**config.mk**
```make
export PLATFORM = ihp-sg13g2
export DESIGN_NAME = spi_slave_ctrl
export DESIGN_NICKNAME = d
export VERILOG_FILES = /design/src/rtl/spi_pkg.sv /design/src/rtl/spi_tx_shifter.sv /design/src/rtl/spi_slave_ctrl.sv
export SDC_FILE = /design/constraint.sdc
export NUM_CORES = 1
export LEC_CHECK = 0
export BUFFER_PORTS_ARGS = -buffer_cell sg13g2_buf_2
export CELL_PAD_IN_SITES_DETAIL_PLACEMENT = 1
export CELL_PAD_IN_SITES_GLOBAL_PLACEMENT = 1
export CORE_MARGIN = 20
export CORE_UTILIZATION = 50
export CTS_CLUSTER_SIZE = 7
export DETAILED_ROUTE_END_ITERATION = 6
export GPL_ROUTABILITY_DRIVEN = 0
export HOLD_SLACK_MARGIN = 0.08
export PLACE_DENSITY = 0.95
export SLEW_MARGIN = 15
export SYNTH_ARGS = -nofsm -noshare
export SYNTH_HDL_FRONTEND = slang
export SYNTH_SLANG_ARGS = --single-unit
export TNS_END_PERCENT = 30
```
**constraint.sdc**
```tcl
create_clock -name clk -period 3.2 [get_ports clk]
set_input_delay 0.16 -clock clk [delete_from_list [all_inputs] [get_ports clk]]
set_output_delay 0.16 -clock clk [all_outputs]
set_load 0.03 [all_outputs]
```
**src/rtl/spi_pkg.sv**
```systemverilog
// Shared types and constants for the SPI slave controller: FSM states, frame opcodes, default width.
package spi_pkg;

  localparam int ADDR_SIZE_DEFAULT = 8;

  typedef enum logic [2:0] {
    IDLE,
    CHK_CMD,
    WRITE,
    READ_ADD,
    READ_DATA
  } state_e;

  localparam logic [1:0] OP_WR_ADDR = 2'b00;
  localparam logic [1:0] OP_WR_DATA = 2'b01;
  localparam logic [1:0] OP_RD_ADDR = 2'b10;
  localparam logic [1:0] OP_RD_DATA = 2'b11;

  // True when a completed frame's opcode belongs to the state that received it.
  function automatic logic op_matches(input state_e st, input logic [1:0] op);
    case (st)
      WRITE:     return (op == OP_WR_ADDR) || (op == OP_WR_DATA);
      READ_ADD:  return op == OP_RD_ADDR;
      READ_DATA: return op == OP_RD_DATA;
      default:   return 1'b0;
    endcase
  endfunction

endpackage

```
**src/rtl/spi_tx_shifter.sv**
```systemverilog
// Read-data serializer: load captures a word, each shift edge drives the next bit MSB first on miso.
// miso is registered (bit appears the edge after shift is sampled) and is 0 on any edge without shift.
module spi_tx_shifter #(
  parameter int WIDTH = 8
) (
  input  logic             clk,
  input  logic             rst_n,
  input  logic             load,
  input  logic             shift,
  input  logic [WIDTH-1:0] tx_dat,
  output logic             miso
);

  logic [WIDTH-1:0] sr_q, sr_d;
  logic             miso_q, miso_d;

  always_comb begin
    sr_d   = sr_q;
    miso_d = 1'b0;
    if (load) begin
      sr_d = tx_dat;
    end else if (shift) begin
      miso_d = sr_q[WIDTH-1];
      sr_d   = {sr_q[WIDTH-2:0], 1'b0};
    end
  end

  always_ff @(posedge clk) begin
    if (!rst_n) begin
      sr_q   <= '0;
      miso_q <= 1'b0;
    end else begin
      sr_q   <= sr_d;
      miso_q <= miso_d;
    end
  end

  assign miso = miso_q;

endmodule

```
**src/rtl/spi_slave_ctrl.sv**
```systemverilog
// SPI slave framer: command bit + ADDR_SIZE+2 frame bits -> rx_data/rx_valid one edge after the last bit;
// read-data frames then wait for tx_valid and serialize tx_data on miso. SPI_CTRL_CMD_CHECK_EN enables opcode checking.
module spi_slave_ctrl
  import spi_pkg::*;
#(
  parameter int ADDR_SIZE = ADDR_SIZE_DEFAULT
) (
  input  logic                 clk,
  input  logic                 rst_n,
  input  logic                 ss_n,
  input  logic                 mosi,
  output logic                 miso,
  output logic [ADDR_SIZE+1:0] rx_data,
  output logic                 rx_valid,
  input  logic [ADDR_SIZE-1:0] tx_data,
  input  logic                 tx_valid,
  output logic                 cmd_err
);

  localparam int FW    = ADDR_SIZE + 2;
  localparam int CNT_W = $clog2(2 * ADDR_SIZE + 5);

  // Counter phases inside a frame state: bits in, completion, post/await, bits out, done.
  localparam logic [CNT_W-1:0] CNT_DONE = CNT_W'(FW);
  localparam logic [CNT_W-1:0] CNT_POST = CNT_W'(FW + 1);
  localparam logic [CNT_W-1:0] CNT_END  = CNT_W'(FW + 2 + ADDR_SIZE);

  state_e           state_q, state_d;
  logic [CNT_W-1:0] cnt_q, cnt_d;
  logic [FW-1:0]    sr_q, sr_d;
  logic [FW-1:0]    rx_data_q, rx_data_d;
  logic             rx_valid_q, rx_valid_d;
  logic             rd_addr_seen_q, rd_addr_seen_d;
  logic             in_frame, frame_done, op_good;
  logic             tx_load, tx_shift;

  assign in_frame   = (state_q == WRITE) || (state_q == READ_ADD) || (state_q == READ_DATA);
  assign frame_done = in_frame && !ss_n && (cnt_q == CNT_DONE);

`ifdef SPI_CTRL_CMD_CHECK_EN
  logic cmd_err_q, cmd_err_d;

  assign op_good = op_matches(state_q, sr_q[FW-1 -: 2]);

  always_comb begin
    cmd_err_d = frame_done && !op_good;
  end

  always_ff @(posedge clk) begin
    if (!rst_n) begin
      cmd_err_q <= 1'b0;
    end else begin
      cmd_err_q <= cmd_err_d;
    end
  end

  assign cmd_err = cmd_err_q;
`else
  assign op_good = 1'b1;
  assign cmd_err = 1'b0;
`endif

  always_comb begin
    state_d        = state_q;
    cnt_d          = cnt_q;
    sr_d           = sr_q;
    rx_data_d      = rx_data_q;
    rx_valid_d     = 1'b0;
    rd_addr_seen_d = rd_addr_seen_q;
    tx_load        = 1'b0;
    tx_shift       = 1'b0;

    case (state_q)
      IDLE: begin
        cnt_d = '0;
        if (!ss_n) state_d = CHK_CMD;
      end

      CHK_CMD: begin
        cnt_d = '0;
        if (ss_n)                state_d = IDLE;
        else if (!mosi)          state_d = WRITE;
        else if (rd_addr_seen_q) state_d = READ_DATA;
        else                     state_d = READ_ADD;
      end

      default: begin
        // Deselect aborts any phase: partial frame and read-out are dropped, rd_addr_seen kept.
        if (ss_n) begin
          state_d = IDLE;
          cnt_d   = '0;
        end else if (cnt_q < CNT_DONE) begin
          sr_d  = {sr_q[FW-2:0], mosi};
          cnt_d = cnt_q + 1'b1;
        end else if (frame_done) begin
          if (op_good) begin
            cnt_d      = cnt_q + 1'b1;
            rx_data_d  = sr_q;
            rx_valid_d = 1'b1;
            if (state_q == READ_ADD) rd_addr_seen_d = 1'b1;
          end else begin
            state_d = IDLE;
            cnt_d   = '0;
          end
        end else if (state_q != READ_DATA) begin
          state_d = IDLE;
          cnt_d   = '0;
        end else if (cnt_q == CNT_POST) begin
          if (tx_valid) begin
            tx_load = 1'b1;
            cnt_d   = cnt_q + 1'b1;
          end
        end else if (cnt_q < CNT_END) begin
          tx_shift = 1'b1;
          cnt_d    = cnt_q + 1'b1;
        end else begin
          state_d        = IDLE;
          cnt_d          = '0;
          rd_addr_seen_d = 1'b0;
        end
      end
    endcase
  end

  always_ff @(posedge clk) begin
    if (!rst_n) begin
      state_q        <= IDLE;
      cnt_q          <= '0;
      sr_q           <= '0;
      rx_data_q      <= '0;
      rx_valid_q     <= 1'b0;
      rd_addr_seen_q <= 1'b0;
    end else begin
      state_q        <= state_d;
      cnt_q          <= cnt_d;
      sr_q           <= sr_d;
      rx_data_q      <= rx_data_d;
      rx_valid_q     <= rx_valid_d;
      rd_addr_seen_q <= rd_addr_seen_d;
    end
  end

  spi_tx_shifter #(
    .WIDTH (ADDR_SIZE)
  ) u_tx_shifter (
    .clk    (clk),
    .rst_n  (rst_n),
    .load   (tx_load),
    .shift  (tx_shift),
    .tx_dat (tx_data),
    .miso   (miso)
  );

  assign rx_data  = rx_data_q;
  assign rx_valid = rx_valid_q;

endmodule

```
==> results.cfg, run 1 <==
[floorplan]
rows = 21
die_w_um = 125.8
core_um2 = 6782
design.die.area_um2 = 15830
pin_count = 26
initial_core_util = 0.5428
die_h_um = 125.8
tap_cells = 0

[synth]
synth_seq_cells = 39
ys_top_cells_by_count = dfrbpq_1 (39), o21ai_1 (27), nand2_1 (17)
synthTopCellsByArea = dfrbpq_1 (52%), mux2_1 (7.9%), o21ai_1 (6.7%)
yosysUniqueCellTypes = 31
yosysMostFrequentCell = dfrbpq_1
syn_avg_cell_area_um2 = 17.20
synthFlopType = dfrbpq_1
yosysTopAreaCellShare = 0.5190
yosys_warnings = 1
synth_top_area_cell = dfrbpq_1
netlist_area_um2 = 3681
synth_cells = 214
ys_seq_area_frac = 0.5190

[power]
p_leak_nw = 147.1
p_switching_w = 0.0001274
clkPwrFrac = 0.235
vdd_drop_max_mv = 3.045
p_total_w = 0.0008990
power_density_nw_per_um2 = 213.2
p_int_w = 0.0007715
seq_power_share = 0.736
switching_share = 0.1417
comb_power_share = 0.029

[min_path]
hold_depth = 3
worst_hold_startpoint = tx_data[1]
min_to = u_tx_shifter.sr_q[1]
min_path_type = input port to flip-flop

[final_layout]
num-nets-final = 298
final_cell_count_no_fill = 284
diodes = 0
seq_area_um2 = 1911
area_growth_pct = 14.54
multiInputGateArea_um2 = 1499
layout-drive-gt1-share = 0.1303
fillers = 471

[worst_setup_path]
crit_path_start_kind = flip-flop
cp_slowest_cell = o21ai_1
timing.rr.start = cnt_q[2]
worstSetupPathType = flip-flop to flip-flop
regToRegSetupSlack_ns = 1.71
crit_chain = buf_1, nor4_2, o21ai_1, buf_1, mux2_1, and2_1
max_stage_delay_ns = 0.29
arrival_ns = 1.60
cp_max_fo = 8
cp_data_required_time_ns = 3.31
critical_path_buf_inv_count = 2
timing.critical_path.mode_cell = buf_1
r2r_cells = 6
end_kind = flip-flop
critical-path-top-delay-family = buffers and inverters
r2r-end = rx_data[9]

[routing]
vias = 1578
metal4_length_um = 264
route.detailed.drc = 0
drt-total-wl_mm = 6.776
drt_pass1_iterations = 4
wl_metal3_mm = 2.564
wl_metal2_mm = 3.948
avgViaCountPerCell = 5.556
antenna_left = 0
dr.first_iter.drc_count = 69
wl_per_cell_um = 23.86

[job]
max-cap-violations = 0

[global_routing]
grt_max_degree = 9
antenna_found_initial = 0
gr-total-overflow = 0
grt_pass1_vias = 1652
grt_usage = 0.06255
grt_pass1_wl_mm = 10.66

[timing]
drv_fanout = 0
period_minus_slack_ns = 1.493
fmax_mhz = 669.6
finalMaxSlewViolations = 0
period_share = 0.4667
setup_viol = 0
rsz0062_at_grt = no
fin_setup_tns_ns = 0
slew_headroom = 0.8373
tightest_slew_ns = 0.4080
hold_violations = 0
worst_clock_skew_ns = 0.005704

[cts]
path_clk_slew_ns = 0.04
cts-hold-fix-buffers = 0
cts_buffers = 9
htreeDepth = 3
ctsResizeCount = 0
max-clock-path-buffers = 2
cts_sinks = 39
cts_tree = built
ctsRootBufferMaster = buf_4
clock_latency_ns = 0.23
cts_setup_buffers = 0

[placed_design]
portBuffers = 24
placedCellCount = 274
dp_hpwl_mm = 5.323

[status]
status = completed
==> cells by family after synthesis <==
family                 after synthesis  synth area share
AND/OR/NAND/NOR                     78            0.1893
AO/OA/AOI/OAI                       48            0.1257
flip-flops                          39            0.5190
buffers and inverters               28           0.06999
multiplexers                        17           0.08428
XOR/XNOR                             2          0.007886
other                                2          0.003943
==> tightest hold or removal path: stages <==
cell	delay, ns
buf_2	0.06
o21ai_1	0.09
a21oi_1	0.03
==> through the flow <==
step           hold WS (ns)  setup slack (ns)  cell area, um2    util
3_3_place_gp         0.2675             1.811            4081  0.6017
5_1_grt              0.1345             1.608            4217  0.6217
6_report             0.1427             1.707            4217  0.6217
4_1_cts              0.1365             1.705            4217  0.6217
3_5_place_dp         0.2667             1.728            4081  0.6017
2_1_floorplan        0.2605             2.111            3957       -
==> sequential cells by signal (all words and copies together) (netlist names) <==
name               count
rx_data               10
sr_q                  10
u_tx_shifter.sr_q      8
cnt_q                  5
state_q                3
rd_addr_seen_q         1
rx_valid               1
u_tx_shifter.miso      1
==> layer usage <==
| layer | global-route usage | part of all wire |
|---|---|---|
| Metal3 | 0.08714 | 0.38 |
| Metal5 | 0 | 0 |
| Metal4 | 0.002986 | 0.039 |
| Metal2 | 0.1714 | 0.58 |
==> how the worst max path moves through the flow <==
stage,startpoint,end,slack [ns],depth (start not counted)
floorplan,state_q[0],u_tx_shifter.sr_q[1],2.11,7
global placement,cnt_q[2],rx_data[4],1.81,6
detailed placement,cnt_q[2],rx_data[9],1.73,6
CTS,cnt_q[2],rx_data[9],1.71,6
global route,cnt_q[2],rx_data[9],1.61,6
finish,cnt_q[2],rx_data[9],1.71,6
==> power groups by stage <==
| stage | logic [W] | registers, W | clock network, W |
|---|---|---|---|
| after global placement | 0.0000233 | 0.000669 | 0 |
| final | 0.0000261 | 0.000661 | 0.000212 |
| after CTS | 0.0000249 | 0.000661 | 0.000217 |
| after detailed placement | 0.0000247 | 0.000669 | 0 |
| after floorplan | 0.0000150 | 0.000669 | 0 |
| after global routing | 0.0000297 | 0.000660 | 0.000237 |
==> layout by cell type (no fill, tap or decap), types with 2 or more instances in the layout <==
cell       n
dfrbpq_1  39
tiehi     39
o21ai_1   27
buf_2     24
nand2_1   17
mux2_1    16
inv_1     15
and2_1    15
nand2b_1  13
a21oi_1   13
buf_1     12
nor2_1    10
buf_4      9
nand3_1    6
a21o_1     5
nor2b_1    4
and3_1     3
nor3_1     3
a22oi_1    2
xor2_1     2
==> final cells by class <==
class / instances / share of cell area
tie cells: 40 / 0.06885
multi-input cells: 145 / 0.3554
clock buffers: 9 / 0.03098
clock inverters: 1 / 0.001291
inverters: 14 / 0.01807
repair buffers: 36 / 0.07229
flip-flops and latches: 39 / 0.4531
No activity file was read; power rests on OpenSTA's default activity.
==> inputs of run 2 (changes only) <==
--- a/config.mk
+++ b/config.mk
@@ -9,12 +9,12 @@
 export CELL_PAD_IN_SITES_DETAIL_PLACEMENT = 1
 export CELL_PAD_IN_SITES_GLOBAL_PLACEMENT = 1
 export CORE_MARGIN = 20
-export CORE_UTILIZATION = 50
+export CORE_UTILIZATION = 42
 export CTS_CLUSTER_SIZE = 7
 export DETAILED_ROUTE_END_ITERATION = 6
 export GPL_ROUTABILITY_DRIVEN = 0
 export HOLD_SLACK_MARGIN = 0.08
-export PLACE_DENSITY = 0.95
+export PLACE_DENSITY = 0.88
 export SLEW_MARGIN = 15
 export SYNTH_ARGS = -nofsm -noshare
 export SYNTH_HDL_FRONTEND = slang
==> constraint.sdc (replaced) <==
create_clock -name clk -period 1.2 [get_ports clk]
set_input_delay 0.06 -clock clk [delete_from_list [all_inputs] [get_ports clk]]
set_output_delay 0.06 -clock clk [all_outputs]
set_load 0.03 [all_outputs]
==> run 2 against run 1 <==
Net effect: via count is 6.3% higher; total power grew to 2.7 times the previous value; final cell count is 10% higher; sequential share of layout area is 3.2 points lower; setup slack worse by 1.7 ns; critical path depth is 1 lower; design area is 7.9% higher; non-clock buffer count is 29 higher; largest cell class unchanged; highest routed layer unchanged.
==> results.cfg, run 2 (same netlist as run 1, synthesis figures left out) <==
[status]
status = completed

[worst_setup_path]
critical-path-top-delay-family = simple AND/OR/NAND/NOR gates
crit_chain = or2_2, o21ai_1, and2_2, mux2_1, a21oi_1
cp_max_fo = 8
cp_slowest_cell = dfrbpq_1
cp_data_required_time_ns = 1.29
end_kind = flip-flop
timing.rr.start = cnt_q[2]
arrival_ns = 1.24
crit_start = cnt_q[2]
worstSetupPathType = flip-flop to flip-flop
max_stage_delay_ns = 0.24
critical_path_buf_inv_count = 0
crit_path_start_kind = flip-flop

[routing]
antenna_left = 0
route.detailed.drc = 0
vias = 1678
wl_per_cell_um = 22.57
drt-total-wl_mm = 7.064
dr.first_iter.drc_count = 94
avgViaCountPerCell = 5.361
drt_pass1_iterations = 4

[power]
power_density_nw_per_um2 = 532.5
vdd_drop_max_mv = 3.840
p_leak_nw = 233.4

[cts]
ctsRootBufferMaster = buf_4
path_clk_slew_ns = 0.04
cts_buffers = 9
cts_tree = built
htreeDepth = 3
cts_sinks = 39
max-clock-path-buffers = 2
clock_latency_ns = 0.22

[floorplan]
die_h_um = 133.6
pin_count = 26
design.die.area_um2 = 17860
initial_core_util = 0.4358
rows = 24
tap_cells = 0
die_w_um = 133.6
core_um2 = 8448

[final_layout]
diodes = 0
area_growth_pct = 23.61
final_util = 0.5387
fillers = 586
layout-drive-gt1-share = 0.1661
layout_common_cells = tiehi (39), dfrbpq_1 (36), buf_2 (28), buf_1 (28), o21ai_1 (27)
final_common_cell = tiehi
num-nets-final = 327
design_area_um2 = 4551

[timing]
hold_violations = 0
whs_ns = 0.08627
tightest_slew_ns = 0.2216
setup_viol = 0
finalMaxSlewViolations = 0
slew_headroom = 0.9116
drv_fanout = 0
rsz0062_at_grt = yes
worst_clock_skew_ns = 0.004019
period_share = 0.9630
period_minus_slack_ns = 1.156
fmax_mhz = 865.4

[placed_design]
portBuffers = 24
dpl-instance-area_um2 = 4208
dp_hpwl_mm = 5.197

[global_routing]
grt_pass1_vias = 1776
grt_usage = 0.05607
gr-total-overflow = 0
grt_max_degree = 9
antenna_found_initial = 0
grt_pass1_wl_mm = 11.00

[min_path]
min_path_type = input port to flip-flop
worst_hold_startpoint = mosi

[job]
max-cap-violations = 0
==> run 2: cell type report <==
class | instances | area [um2] | area share
Tie cell | 40 | 290.3 | 0.06380
Inverter | 14 | 76.20 | 0.01675
Timing Repair Buffer | 65 | 609.6 | 0.1340
Sequential cell | 39 | 1916 | 0.4211
Multi-Input combinational cell | 145 | 1522 | 0.3345
Clock buffer | 9 | 130.6 | 0.02871
Clock inverter | 1 | 5.443 | 0.001196
==> run 2: timing repair <==
item,CTS,global route
setup endpoints to repair,1,31
hold buffers,7,0
resized for setup,1,14
hold endpoints to repair,9,0
setup buffers,0,8
pin swaps,0,4
==> run 2: worst paths after layout <==
kind / endpoint / slack [ns] / cells past startpoint
worst max-delay path: u_tx_shifter.sr_q[3] / 0.04 / 5
worst min register to register: u_tx_shifter.miso / 0.29 / 1
worst max register to register: u_tx_shifter.sr_q[3] / 0.04 / 5
worst min-delay path: state_q[1] / 0.09 / 4
==> run 2: power by group <==
| group | switching, W | internal, W | total, W |
|---|---|---|---|
| Combinational | 0.0000538 | 0.0000360 | 0.0000898 |
| Sequential | 0.00000250 | 0.00176 | 0.00176 |
| Clock | 0.000293 | 0.000277 | 0.000571 |
==> run 2: worst register-to-register path, delay by kind of cell, from the launching register on <==
| family | cells | stage delay, ns |
|---|---|---|
| AND/OR/NAND/NOR | 2 | 0.37 |
| multiplexers | 1 | 0.20 |
| flip-flops | 1 | 0.24 |
| AO/OA/AOI/OAI | 2 | 0.20 |
==> run 2: routing by layer <==
layer | up-vias | track usage | routed length [um]
Metal3 | 12 | 0.07916 | 2867
Metal1 | 905 | - | -
Metal4 | 0 | 0 | 65
Metal2 | 761 | 0.1552 | 4131
Metal5 | - | 0 | 0
==> run 2: per-stage QoR <==
step / TNS [ns] / total power [W] / setup WS [ns] / std cells
floorplan: 0 / 0.001824 / 0.1112 / 252
global placement: 0 / 0.001849 / 0.08841 / 289
detailed placement: 0 / 0.001853 / 0.02163 / 289
CTS: 0 / 0.002435 / 0.02544 / 306
global route: -0.1723 / 0.002506 / -0.04721 / 313
finish: 0 / 0.002423 / 0.04443 / 313
